File: src/rtl/osc_measure_sequencer.sv
// -----------------------------------------------------------------------------
// osc_measure_sequencer
//
// Time-shares one saturating edge counter between two ring-oscillator outputs.
// For each oscillator in turn (A, then B) the block enables it, waits a settle
// interval, then counts its rising edges over a fixed gate window. The A count
// is parked in a holding register while B is measured. Both counts are then
// published together with a one-cycle valid pulse.
//
// Optional feature: define OSC_DIFF_EN to add the signed `diff` output
// (cnt_a - cnt_b, CNT_W+1 bits, registered alongside cnt_a/cnt_b).
//
// Ports:
//   clk, rst      sole clock; synchronous active-high reset
//   start         begin one A/B pair (sampled only in IDLE)
//   cont          continuous mode: restart after each pair
//   osc_a, osc_b  divided oscillator outputs (asynchronous to clk)
//   osc_en[1:0]   oscillator enables, bit0 = A, bit1 = B
//   sel           channel routed to the counter, 0 = A, 1 = B
//   busy          high in every state except IDLE
//   cnt_a, cnt_b  last completed counts
//   valid         one-cycle pulse when cnt_a/cnt_b update
//   diff          signed cnt_a - cnt_b (OSC_DIFF_EN only)
//   ovf           sticky counter-saturation flag, cleared only by rst
//
// Handshake: there is no back-pressure. `start` is a request seen only in
// IDLE; `valid` is a pure one-cycle strobe and the counts hold until the
// next strobe.
// -----------------------------------------------------------------------------
module osc_measure_sequencer #(
    parameter int CNT_W         = 16,
    parameter int GATE_CYCLES   = 1000,
    parameter int SETTLE_CYCLES = 4
) (
    input  logic             clk,
    input  logic             rst,
    input  logic             start,
    input  logic             cont,
    input  logic             osc_a,
    input  logic             osc_b,
    output logic [1:0]       osc_en,
    output logic             sel,
    output logic             busy,
    output logic [CNT_W-1:0] cnt_a,
    output logic [CNT_W-1:0] cnt_b,
    output logic             valid,
`ifdef OSC_DIFF_EN
    output logic signed [CNT_W:0] diff,
`endif
    output logic             ovf
);

    typedef enum logic [2:0] {
        IDLE     = 3'd0,
        SETTLE_A = 3'd1,
        GATE_A   = 3'd2,
        SETTLE_B = 3'd3,
        GATE_B   = 3'd4,
        DONE     = 3'd5
    } state_t;

    localparam int TMAX = (GATE_CYCLES > SETTLE_CYCLES) ? GATE_CYCLES : SETTLE_CYCLES;
    localparam int TW   = $clog2(TMAX + 1);

    state_t           state;
    state_t           state_nxt;
    logic [TW-1:0]    timer;
    logic [1:0]       sync_a;
    logic [1:0]       sync_b;
    logic             prev_a;
    logic             prev_b;
    logic             rise_a;
    logic             rise_b;
    logic             edge_sel;
    logic             gating;
    logic             sat;
    logic             settle_done;
    logic             gate_done;
    logic [CNT_W-1:0] cnt;
    logic [CNT_W-1:0] cnt_upd;
    logic [CNT_W-1:0] hold_a;

    // Rising edge: synchronized value is 1 and the value one cycle older was 0.
    assign rise_a = sync_a[1] & ~prev_a;
    assign rise_b = sync_b[1] & ~prev_b;

    // sel is registered from the next state, so it already matches the
    // channel of the current gate state.
    assign edge_sel    = sel ? rise_b : rise_a;
    assign gating      = (state == GATE_A) || (state == GATE_B);
    assign sat         = &cnt;
    assign settle_done = (timer == TW'(SETTLE_CYCLES - 1));
    assign gate_done   = (timer == TW'(GATE_CYCLES - 1));

    // Saturating increment; includes an edge detected in the current cycle so
    // the last gate cycle is counted when the A result is latched.
    assign cnt_upd = (gating && edge_sel && !sat) ? cnt + CNT_W'(1) : cnt;

    always_comb begin
        state_nxt = state;
        case (state)
            IDLE:     if (start) state_nxt = SETTLE_A;
            SETTLE_A: if (settle_done) state_nxt = GATE_A;
            GATE_A:   if (gate_done) state_nxt = SETTLE_B;
            SETTLE_B: if (settle_done) state_nxt = GATE_B;
            GATE_B:   if (gate_done) state_nxt = DONE;
            DONE:     state_nxt = cont ? SETTLE_A : IDLE;
            default:  state_nxt = IDLE;
        endcase
    end

    always_ff @(posedge clk) begin
        if (rst) begin
            state  <= IDLE;
            timer  <= '0;
            sync_a <= '0;
            sync_b <= '0;
            prev_a <= 1'b0;
            prev_b <= 1'b0;
            cnt    <= '0;
            hold_a <= '0;
            osc_en <= 2'b00;
            sel    <= 1'b0;
            busy   <= 1'b0;
            cnt_a  <= '0;
            cnt_b  <= '0;
            valid  <= 1'b0;
            ovf    <= 1'b0;
`ifdef OSC_DIFF_EN
            diff   <= '0;
`endif
        end else begin
            state <= state_nxt;

            // Timer restarts on every state change and idles at zero.
            if ((state_nxt != state) || (state == IDLE)) timer <= '0;
            else                                        timer <= timer + TW'(1);

            sync_a <= {sync_a[0], osc_a};
            sync_b <= {sync_b[0], osc_b};
            prev_a <= sync_a[1];
            prev_b <= sync_b[1];

            // Outputs are decoded from the next state so they are registered
            // yet line up with the state they describe.
            case (state_nxt)
                SETTLE_A, GATE_A: osc_en <= 2'b01;
                SETTLE_B, GATE_B: osc_en <= 2'b10;
                default:          osc_en <= 2'b00;
            endcase
            sel  <= (state_nxt == SETTLE_B) || (state_nxt == GATE_B);
            busy <= (state_nxt != IDLE);

            if ((state == SETTLE_A) || (state == SETTLE_B)) cnt <= '0;
            else                                            cnt <= cnt_upd;

            if (gating && edge_sel && sat) ovf <= 1'b1;

            if ((state == GATE_A) && gate_done) hold_a <= cnt_upd;

            valid <= (state == DONE);
            if (state == DONE) begin
                cnt_a <= hold_a;
                cnt_b <= cnt;
`ifdef OSC_DIFF_EN
                diff  <= $signed({1'b0, hold_a}) - $signed({1'b0, cnt});
`endif
            end
        end
    end

endmodule

File: config.mk
export PLATFORM = ihp-sg13g2
export DESIGN_NAME = osc_measure_sequencer
export DESIGN_NICKNAME = d
export VERILOG_FILES = /design/src/rtl/osc_measure_sequencer.sv
export SDC_FILE = /design/constraint.sdc
export NUM_CORES = 1
export LEC_CHECK = 0
export BUFFER_PORTS_ARGS = -buffer_cell sg13g2_buf_4
export CAP_MARGIN = 20
export CORE_ASPECT_RATIO = 1.25
export CORE_MARGIN = 20
export CORE_UTILIZATION = 59
export CTS_CLUSTER_SIZE = 7
export DETAILED_ROUTE_END_ITERATION = 16
export GPL_ROUTABILITY_DRIVEN = 1
export PLACE_DENSITY = 0.83
export SYNTH_ARGS = -nofsm -noshare
export SYNTH_HDL_FRONTEND = slang
export SYNTH_SLANG_ARGS = --single-unit
export TNS_END_PERCENT = 20
File: constraint.sdc
create_clock -name clk -period 2.7 [get_ports clk]
set_input_delay 0.54 -clock clk [delete_from_list [all_inputs] [get_ports clk]]
set_output_delay 0.54 -clock clk [all_outputs]
set_load 0.01 [all_outputs]
# After elaboration in Yosys (flattened, before gate mapping)
# Cells that the tools add are included.
dict set report totals {
  word_cells 59
  romBits 0
  reg_bits 89
  output_inout_bits 38
  latch_bits 0
  mem_bits_rw 0
  mem_count 0
  input_bits 6
}
dict set report classes {
  mux 10
  shift 0
  n_div 0
  addsub 2
  n_mul 0
  bitwise 4
  n_lt_le_gt_ge 0
  eq_ne 12
  reduce_logical 16
}
# operator n
set op_table {}
lappend op_table {{case mux 3 bit (6 select lines)} 1}
lappend op_table {{adder 16 x 1 -> 16 bit (second input constant)} 1}
lappend op_table {{two-way mux 16 bit} 1}
lappend op_table {{AND reduction 16 bit} 1}
lappend op_table {{two-way mux 3 bit} 5}
lappend op_table {{equality test 3 x 2 -> 1 bit (second input constant)} 4}
lappend op_table {{adder 10 x 1 -> 10 bit (second input constant)} 1}
lappend op_table {{equality test 10 bit (second input constant)} 1}
lappend op_table {{equality test 10 x 2 -> 1 bit (second input constant)} 1}
lappend op_table {{equality test 3 bit (second input constant)} 3}
lappend op_table {{OR reduction 2 bit} 4}
lappend op_table {{equality test 3 x 1 -> 1 bit (second input constant)} 2}
lappend op_table {{logical AND 1 bit} 4}
lappend op_table {{logical OR 1 bit} 4}
lappend op_table {{case mux 2 bit (2 select lines)} 1}
lappend op_table {{logical NOT 3 bit} 1}
lappend op_table {{inequality test 3 bit} 1}
lappend op_table {{nonzero test 3 bit} 1}
lappend op_table {{AND 1 bit} 2}
lappend op_table {{two-way mux 1 bit} 2}
lappend op_table {{NOT 1 bit} 2}
lappend op_table {{logical NOT 1 bit} 1}

# Depth between registers and ports, before layout
# Gate-level depths: netlist of run 1.
dict set report depth {
  word_depth 6
  mapped_depth 7
  mapped_depth_nobuf 5
}

# Worst setup path after synthesis of run 1
# OpenSTA, ideal clock, no wires.
dict set report synth_path {
  path_type {reg2reg}
  start {reg cnt[4]}
  end {reg hold_a[3]}
  period_less_slack_ps 1237
  path_buffers 0
  arrival_time_ps 1113
  path_slack_ps 1463
  path_stages_with_launch 6
  required_ps 2576
  setup_time_ps 124
  path_cell_list {dfrbpq_1 > nand4_1 > nor4_2 > nor4_2 > or3_1 > a21oi_2}
}
dict set report synth_via {
  elab_chain_len 4
}
# item line_no
set synth_lines {}
lappend synth_lines {{start, declared} 79} ;# logic [CNT_W-1:0] cnt;
lappend synth_lines {{start signal, assigned} 155} ;# else cnt <= cnt_upd;
lappend synth_lines {{AND reduction 16 bit} 91} ;# assign sat = &cnt;
lappend synth_lines {{logical NOT 1 bit} 97} ;# assign cnt_upd = (gating && edge_sel && !sat) ? cnt + CNT_W'(1) : cnt;
lappend synth_lines {{logical AND 1 bit} 97}
lappend synth_lines {{two-way mux 16 bit} 97}
lappend synth_lines {{end signal, assigned} 159} ;# if ((state == GATE_A) && gate_done) hold_a <= cnt_upd;
lappend synth_lines {{end, declared} 81} ;# logic [CNT_W-1:0] hold_a;
# Every way passes these cells.
# A chain may end at the register's enable or synchronous reset.

# Worst setup path after layout of run 1
dict set report layout_path {
  start {reg timer[6]}
  end {reg hold_a[13]}
}
dict set report layout_via {
  elab_chain_len 2
}
# item line_no
set layout_lines {}
lappend layout_lines {{start, declared} 67} ;# logic [TW-1:0] timer;
lappend layout_lines {{start signal, assigned} 137} ;# else timer <= timer + TW'(1);
lappend layout_lines {{equality test 10 bit} 93} ;# assign gate_done = (timer == TW'(GATE_CYCLES - 1));
lappend layout_lines {{logical AND 1 bit} 159}
# Every way passes these cells.

==> flow_summary_export.csv, run 1 <==
group,metric,value,unit
power_and_ir_drop,p_comb_share,2.1,%
power_and_ir_drop,p_per_area,282,nW/um^2
layout,num_antenna_cells,0,
route,ant_nets,0,
cts,htreeDepth,4,
setup_path,crit_start,"timer[6]$_SDFF_PP0_",
placement,dp_hpwl,10.2,mm
global_routing,antenna_found_initial,0,
yosys,yosys-top-cells-area,"dfrbpq_1 57%, nand2_1 8.5%, a21oi_1 6.8%",
route,viasPerCell,5.62,
placement,port_buffers,43,
yosys,yosys_warnings,1,
setup_path,required,2910,ps
route,drtPass1Iterations,4,
die,die_h,167,um
yosys,avgSynthCellArea,17.1,um^2
layout,synthToLayoutAreaGrowth,22.6,%
setup_path,crit_family,"simple AND/OR/NAND/NOR gates",
yosys,synth_area,7590,um^2
timing,slew_headroom,84.2,%
status,violations,"fanout limit",
die,start_util,62.2,%
die,tap_cells,0,
setup_path,slowest_delay,270,ps
power_and_ir_drop,clockPowerShare,29.4,%
setup_path,critical-path-slowest-cell,"nor4_2",
power_and_ir_drop,p_int,2.26,mW
timing,slew_viol_final,0,
route,routedWlPerCell,21.2,um
yosys,synth_top_cell_by_area,"dfrbpq_1",
route,drc,0,
setup_path,cp_max_fo,8,
die,io_pins,44,
route,wl,12.8,mm
die,core_area,12200,um^2
cts,clkLatencyLatePin,340,ps
global_routing,overflow,0,
power_and_ir_drop,p_seq_share,68.5,%
die,fp-row-count,32,
timing,min_period_over_period,59.4,%
cts,cts_hold_buf,0,
yosys,yosysTopAreaCellShare,57.5,%
layout,layout-drive-gt1-share,11.1,%
setup_path,cp-end-kind,"flip-flop",
setup_path,startpoint_type,"flip-flop",
cts,cts.path.max_buffers,2,
global_routing,grt_pass1_vias,3402,
cts,root_buffer,"buf_4",
cts,cts_setup_buffers,0,
status,status,"finished with violations",
yosys,ys_top_cells_by_count,"89 x dfrbpq_1, 89 x nand2_1, 57 x a21oi_1, 34 x nor2_1, 21 x buf_1",
die,chipWidth,141,um
timing,setup_slack,1100,ps
route,drt_iter0_drc,234,
yosys,synth-main-ff-cell,"dfrbpq_1",
placement,place_ws,1110,ps
timing,rsz0062_at_grt,"no",
yosys,ys_types,32,
power_and_ir_drop,p_leak,225,nW
power_and_ir_drop,power_switching,0.359,mW
yosys,ys_seq_area_share,57.5,%
timing,tightest_slew,395,ps
setup_path,critical_path_buf_inv_count,2,
layout,layout.nets,605,
setup_path,cp.arrival,1810,ps
power_and_ir_drop,irDropWorstVdd,2760,uV
setup_path,worstReg2RegStart,"timer[6]$_SDFF_PP0_",
flow_run,max_cap_violations,0,
die,dieArea,23600,um^2
timing,fmax,0.624,GHz
setup_path,crit_chain,"nand4_1 > nor4_2 > and2_1 > buf_1 > buf_1 > o21ai_1 > a21oi_1",
setup_path,cpMostUsedCell,"buf_1",
yosys,postSynthCellCount,445,
timing,setup_viol,0,
cts,path_clk_slew,30,ps
power_and_ir_drop,swShare,13.7,%
cts,cts-buffers-inserted,17,
timing,fin_skew,3.25,ps
timing,setup_tns,0,ps
cts,cts_tree,"built",
global_routing,grtUsageTotal,7.77,%
global_routing,grt_pass1_wl,20.9,mm
timing,drv_fanout,1,
min_path,hp-class,"flip-flop to flip-flop",
min_path,hold_path_startpoint,"sync_b[0]$_SDFF_PP0_",
setup_path,worstSetupPathType,"flip-flop to flip-flop",
route,dr_total_vias,3396,
global_routing,grt_max_degree,17,
placement,place_congestion,0.474,
cts,clkSinkCount,89,
cts,cts_resized,0,
timing,hold_viol,0,
yosys,synth-seq-cells,89,
timing,min_period,1600,ps
routing by layer:
| metal | track usage (%) | wire length, um | vias to the layer above |
|---|---|---|---|
| Metal5 | 0 | 0 | - |
| Metal4 | 0.214 | 551 | 0 |
| Metal3 | 10.9 | 5000 | 92 |
| Metal2 | 21.2 | 7250 | 1498 |
| Metal1 | - | - | 1806 |
power by group through the flow:
stage          registers [mW]  logic [mW]  clock network (mW)
2_1_floorplan            1.81      0.0374                   0
3_3_place_gp             1.81      0.0526                   0
3_5_place_dp             1.81      0.0534                   0
4_1_cts                  1.79      0.0537               0.790
5_1_grt                  1.79      0.0636               0.837
6_report                 1.79      0.0562               0.770
worst register-to-register path, delay by kind of cell (launching register included):
kind,cells,stage delay [ps]
flip-flops,1,220
AND/OR/NAND/NOR,3,700
buffers and inverters,2,390
AO/OA/AOI/OAI,2,170
placed cells by master, fill, tap and decap left out, types with 12 or more instances in the layout:
master / count
a21oi_1: 57
nor3_1: 12
buf_4: 44
buf_1: 28
dfrbpq_1: 89
nand3_1: 17
o21ai_1: 20
tiehi: 89
buf_8: 16
nor2_1: 34
nand2_1: 89
xnor2_1: 15
inv_1: 22
flip-flops by register name, summed over array words and instances, names as in the netlist:
| register | flops |
|---|---|
| cnt | 16 |
| cnt_a | 16 |
| cnt_b | 16 |
| hold_a | 16 |
| timer | 10 |
| state | 3 |
| osc_en | 2 |
| sync_a | 2 |
| sync_b | 2 |
| busy | 1 |
| ovf | 1 |
| prev_a | 1 |
| prev_b | 1 |
| sel | 1 |
| valid | 1 |
cell type report:
cell class	instances	area (um^2)
clock buffers	17	392
clock inverters	7	38.1
fillers	551	2890
inverters	15	81.6
multi-input cells	316	2960
flip-flops and latches	89	4360
tie cells	89	646
repair buffers	71	827
kinds of logic after synthesis:
logic type	after synthesis	synth area share [%]
AND/OR/NAND/NOR	210	24.3
XOR/XNOR	20	3.83
other	1	0.0956
multiplexers	2	0.478
AO/OA/AOI/OAI	84	10.4
flip-flops	89	57.5
buffers and inverters	39	3.44
stage by stage:
step	power, mW	instances	area [um^2]	utilization, %	hold slack (ps)
after global routing	2.69	604	9300	76.3	273
after floorplan	1.85	533	8230	-	246
after CTS	2.64	604	9300	76.3	262
after detailed placement	1.87	580	8870	72.8	252
final	2.62	604	9300	76.3	260
after global placement	1.87	580	8870	72.8	248
path summary, 6_finish.rpt:
| path | end | slack [ps] | cells after the start |
|---|---|---|---|
| worst max-delay path | hold_a[13]$_SDFFE_PP0P_ | 1100 | 7 |
| worst min register to register | sync_b[1]$_SDFF_PP0_ | 260 | 1 |
| worst max register to register | hold_a[13]$_SDFFE_PP0P_ | 1100 | 7 |
| worst min-delay path | sync_b[1]$_SDFF_PP0_ | 260 | 1 |
Note: power is estimated with default switching activity, not from simulation.
==> inputs of run 2 (changes only) <==
--- a/config.mk
+++ b/config.mk
@@ -9,11 +9,11 @@
 export CAP_MARGIN = 20
 export CORE_ASPECT_RATIO = 1.25
 export CORE_MARGIN = 20
-export CORE_UTILIZATION = 59
+export CORE_UTILIZATION = 58
 export CTS_CLUSTER_SIZE = 7
 export DETAILED_ROUTE_END_ITERATION = 16
 export GPL_ROUTABILITY_DRIVEN = 1
-export PLACE_DENSITY = 0.83
+export PLACE_DENSITY = 0.81
 export SYNTH_ARGS = -nofsm -noshare
 export SYNTH_HDL_FRONTEND = slang
 export SYNTH_SLANG_ARGS = --single-unit
==> constraint.sdc (replaced) <==
create_clock -name clk -period 1.65 [get_ports clk]
set_input_delay 0.33 -clock clk [delete_from_list [all_inputs] [get_ports clk]]
set_output_delay 0.33 -clock clk [all_outputs]
set_load 0.01 [all_outputs]
==> flow_summary_export.csv, run 2 (synthesized netlist as in run 1, its figures left out) <==
group,metric,value,unit
die,die_h,168,um
cts,cts_setup_buffers,0,
global_routing,grt_max_degree,17,
placement,dp.cells,592,
route,viasPerCell,5.47,
timing,hold_viol,0,
placement,place_congestion,0.473,
layout,regArea,4360,um^2
power_and_ir_drop,p_leak,256,nW
flow_run,max_cap_violations,0,
layout,nFillCells,559,
cts,cts-buffers-inserted,17,
cts,root_buffer,"buf_4",
route,dr_total_vias,3372,
status,violations,"fanout limit",
min_path,hp-class,"input pin to flip-flop",
cts,cts_hold_buf,0,
layout,final_cell_area,9410,um^2
placement,port_buffers,43,
setup_path,cp-end-kind,"flip-flop",
global_routing,grt_pass1_wl,20.9,mm
setup_path,critical-path-slowest-cell,"and2_1",
timing,slew_headroom,84.1,%
cts,clkLatencyLatePin,330,ps
timing,setup_slack,201,ps
min_path,hold_path_startpoint,"osc_b",
die,fp-row-count,33,
timing,rsz0062_at_grt,"no",
route,drc,0,
cts,cts_resized,0,
timing,setup_viol,0,
timing,min_period,1450,ps
die,dieArea,23900,um^2
timing,fin_skew,5.60,ps
cts,path_clk_slew,40,ps
layout,synthToLayoutAreaGrowth,24.1,%
setup_path,worstReg2RegStart,"timer[5]$_SDFF_PP0_",
layout,layout-drive-gt1-share,11.2,%
die,core_area,12700,um^2
cts,cts_tree,"built",
setup_path,cp.arrival,1650,ps
cts,clkSinkCount,89,
die,tap_cells,0,
global_routing,grt_pass1_vias,3393,
power_and_ir_drop,p_per_area,456,nW/um^2
route,routedWlPerCell,20.7,um
route,ant_nets,0,
route,wl,12.8,mm
layout,num_antenna_cells,0,
placement,place_ws,221,ps
setup_path,required,1850,ps
setup_path,r2r_slack,200,ps
timing,slew_viol_final,0,
status,status,"finished with violations",
setup_path,crit_chain,"nand4_1 > nor4_2 > and2_1 > buf_1 > o21ai_1 > a21oi_1",
cts,cts.path.max_buffers,2,
layout,fin_cells,616,
route,drt_iter0_drc,221,
min_path,holdPathEnd,"sync_b[0]$_SDFF_PP0_",
layout,final_cell_mix,"89 x nand2_1, 89 x dfrbpq_1, 89 x tiehi, 57 x a21oi_1, 45 x buf_4",
placement,place_area,8980,um^2
global_routing,overflow,0,
placement,dp_hpwl,10.1,mm
layout,multiInputGateArea,2960,um^2
cts,htreeDepth,4,
route,drtPass1Iterations,4,
die,chipWidth,142,um
setup_path,cp_max_fo,8,
timing,tightest_slew,398,ps
setup_path,r2r_end,"hold_a[15]$_SDFFE_PP0P_",
power_and_ir_drop,irDropWorstVdd,6780,uV
setup_path,reg2reg_depth,6,
global_routing,grtUsageTotal,7.70,%
layout,layout.nets,617,
timing,min_period_over_period,87.8,%
setup_path,worstSetupPathType,"flip-flop to flip-flop",
die,io_pins,44,
die,start_util,59.8,%
min_path,min_path_cells,2,
timing,fmax,0.690,GHz
global_routing,antenna_found_initial,0,
timing,setup_tns,0,ps
timing,drv_fanout,1,
setup_path,slowest_delay,260,ps
setup_path,startpoint_type,"flip-flop",
run 2: cell count changes in the layout (fill, tap and decap cells not counted), sizes merged:
cell	previous run	this run
buf	88	100
run 2: metrics by stage:
step / utilization, % / power (mW) / hold slack, ps
6_report: 74.2 / 4.30 / 148
5_1_grt: 74.2 / 4.41 / 116
4_1_cts: 74.2 / 4.32 / 132
3_5_place_dp: 70.8 / 3.06 / 250
3_3_place_gp: 70.8 / 3.05 / 254
2_1_floorplan: - / 3.03 / 246
run 2: how the worst max path moves through the flow:
stage / from / to / cells past startpoint
finish: timer[5]$_SDFF_PP0_ / hold_a[15]$_SDFFE_PP0P_ / 6
global route: timer[7]$_SDFF_PP0_ / hold_a[14]$_SDFFE_PP0P_ / 6
CTS: timer[5]$_SDFF_PP0_ / hold_a[8]$_SDFFE_PP0P_ / 6
detailed placement: timer[5]$_SDFF_PP0_ / hold_a[10]$_SDFFE_PP0P_ / 6
global placement: timer[0]$_SDFF_PP0_ / hold_a[10]$_SDFFE_PP0P_ / 6
floorplan: cnt[4]$_SDFF_PP0_ / hold_a[3]$_SDFFE_PP0P_ / 5
run 2: final cells by class:
| cell class | count | area share (%) |
|---|---|---|
| flip-flops and latches | 89 | 46.3 |
| multi-input cells | 316 | 31.4 |
| repair buffers | 83 | 9.96 |
| tie cells | 89 | 6.86 |
| clock buffers | 17 | 4.16 |
| inverters | 15 | 0.867 |
| clock inverters | 7 | 0.405 |
run 2: metal layers:
metal / GRT usage (%) / wire length, um / vias to the layer above
Metal1: - / - / 1834
Metal2: 21.3 / 7400 / 1460
Metal3: 10.4 / 4870 / 78
Metal4: 0.231 / 498 / 0
Metal5: 0 / 0 / -
run 2: worst max-delay path: cells and delay by family (launching register included):
family / cells / cell delay [ps]
buf+inv: 1 / 220
compound gates: 2 / 170
flops: 1 / 240
simple gates: 3 / 700
run 2: report_power, final:
group	total, mW	switching (mW)	internal (mW)
logic	0.0937	0.0671	0.0265
clock network	1.27	0.524	0.743
registers	2.93	0.00491	2.93
==> inputs of run 3 (changes only) <==
--- a/config.mk
+++ b/config.mk
@@ -7,13 +7,15 @@
 export LEC_CHECK = 0
 export BUFFER_PORTS_ARGS = -buffer_cell sg13g2_buf_4
 export CAP_MARGIN = 20
+export CELL_PAD_IN_SITES_DETAIL_PLACEMENT = 1
+export CELL_PAD_IN_SITES_GLOBAL_PLACEMENT = 1
 export CORE_ASPECT_RATIO = 1.25
 export CORE_MARGIN = 20
-export CORE_UTILIZATION = 58
+export CORE_UTILIZATION = 47
 export CTS_CLUSTER_SIZE = 7
 export DETAILED_ROUTE_END_ITERATION = 16
 export GPL_ROUTABILITY_DRIVEN = 1
-export PLACE_DENSITY = 0.81
+export PLACE_DENSITY_LB_ADDON = 0.1
 export SYNTH_ARGS = -nofsm -noshare
 export SYNTH_HDL_FRONTEND = slang
 export SYNTH_SLANG_ARGS = --single-unit
==> flow_summary_export.csv, run 3 (synthesized netlist as in run 1, its figures left out) <==
group,metric,value,unit
route,drt_iter0_drc,127,
timing,fin_skew,8.31,ps
timing,tightest_slew,387,ps
layout,final_cell_area,9400,um^2
timing,setup_slack,122,ps
route,viasPerCell,5.65,
min_path,holdPathEnd,"sync_b[0]$_SDFF_PP0_",
timing,min_period,1530,ps
global_routing,antenna_found_initial,0,
min_path,hp-class,"input pin to flip-flop",
timing,min_period_over_period,92.6,%
route,dr_total_vias,3489,
cts,cts-buffers-inserted,17,
min_path,hold_path_startpoint,"osc_b",
setup_path,reg2reg_depth,7,
die,tap_cells,0,
cts,htreeDepth,4,
cts,clkLatencyLatePin,350,ps
die,die_h,182,um
timing,fmax,0.654,GHz
setup_path,r2r_end,"timer[6]$_SDFF_PP0_",
timing,setup_viol,0,
route,wl_metal3,5.81,mm
route,ant_nets,0,
setup_path,required,1870,ps
global_routing,grt_pass1_vias,3573,
timing,drv_fanout,1,
min_path,min_path_cells,2,
layout,synthToLayoutAreaGrowth,23.9,%
die,io_pins,44,
cts,clkSinkCount,89,
status,status,"finished with violations",
timing,slew_viol_final,0,
cts,cts_resized,0,
setup_path,cp.arrival,1750,ps
route,drtPass1Iterations,4,
status,violations,"fanout limit",
placement,place_ws,175,ps
power_and_ir_drop,irDropWorstVdd,9030,uV
setup_path,cp_max_fo,8,
global_routing,grt_max_degree,17,
cts,cts.path.max_buffers,2,
global_routing,grtUsageTotal,7.66,%
power_and_ir_drop,p_per_area,459,nW/um^2
cts,root_buffer,"buf_4",
power_and_ir_drop,p_leak,359,nW
setup_path,worstReg2RegStart,"timer[5]$_SDFF_PP0_",
die,fp-row-count,36,
timing,hold_viol,0,
setup_path,cp-end-kind,"flip-flop",
flow_run,max_cap_violations,0,
global_routing,overflow,0,
route,metal2_length,8.97,mm
die,start_util,49.2,%
cts,path_clk_slew,40,ps
placement,place_area,8960,um^2
timing,rsz0062_at_grt,"no",
placement,port_buffers,43,
timing,setup_tns,0,ps
layout,num_antenna_cells,0,
timing,slew_headroom,84.6,%
route,drc,0,
setup_path,worstSetupPathType,"flip-flop to flip-flop",
cts,cts_tree,"built",
layout,layout-drive-gt1-share,11.0,%
placement,place_congestion,0.489,
setup_path,startpoint_type,"flip-flop",
placement,dp_hpwl,11.9,mm
layout,layout.nets,618,
global_routing,grt_pass1_wl,24.0,mm
die,core_area,15400,um^2
layout,final_cell_mix,"89 x nand2_1, 89 x dfrbpq_1, 89 x tiehi, 57 x a21oi_1, 44 x buf_4",
die,dieArea,28000,um^2
route,wl,15.1,mm
setup_path,r2r_slack,120,ps
die,chipWidth,154,um
route,wl_metal4,273,um
route,routedWlPerCell,24.5,um
## run 3: how the worst max path moves through the flow
stage | start | depth (start not counted) | endpoint | slack, ps
after floorplan | cnt[4]$_SDFF_PP0_ | 5 | hold_a[3]$_SDFFE_PP0P_ | 410
after global placement | state[2]$_SDFF_PP0_ | 7 | hold_a[12]$_SDFFE_PP0P_ | 210
after global routing | timer[5]$_SDFF_PP0_ | 7 | timer[6]$_SDFF_PP0_ | 6
after detailed placement | timer[5]$_SDFF_PP0_ | 7 | timer[7]$_SDFF_PP0_ | 170
final | timer[5]$_SDFF_PP0_ | 7 | timer[6]$_SDFF_PP0_ | 120
after CTS | timer[5]$_SDFF_PP0_ | 7 | timer[7]$_SDFF_PP0_ | 160
## run 3: report_power, final
group,switching (mW),internal [mW]
combinational,0.0686,0.0258
sequential,0.00524,2.93
clock,0.542,0.745
## run 3: worst max-delay path, cell delays in order (launching register included)
cell      delay [ps]
dfrbpq_1         240
nand4_1          240
nor4_2           200
buf_1            200
nand2_1          180
nand3_1          100
buf_1            170
nor2_1            70
## run 3: what timing repair did
item / in CTS / in global routing
setup buffers: 0 / 2
hold buffers: 0 / 0
setup endpoints to repair: 0 / 1
## run 3: stage by stage
| step | hold slack, ps | utilization [%] | total power [mW] | std cells |
|---|---|---|---|---|
| 2_1_floorplan | 246 | - | 3.03 | 533 |
| 3_3_place_gp | 251 | 58.1 | 3.05 | 591 |
| 3_5_place_dp | 254 | 58.1 | 3.06 | 591 |
| 4_1_cts | 122 | 60.9 | 4.35 | 615 |
| 5_1_grt | 112 | 61.0 | 4.44 | 617 |
| 6_report | 138 | 61.0 | 4.32 | 617 |
## run 3: layout make-up
type | count | area [um^2]
Clock inverter | 7 | 38.1
Timing Repair Buffer | 84 | 924
Inverter | 15 | 81.6
Sequential cell | 89 | 4360
Clock buffer | 17 | 392
Tie cell | 89 | 646
Multi-Input combinational cell | 316 | 2960
Fill cell | 1027 | 6010
## run 3: metal layers
metal | up-vias | track usage (%) | part of all wire, %
Metal5 | - | 0 | 0.32
Metal4 | 4 | 0.163 | 1.8
Metal3 | 56 | 10.2 | 38
Metal2 | 1599 | 21.6 | 59
Metal1 | 1830 | - | -
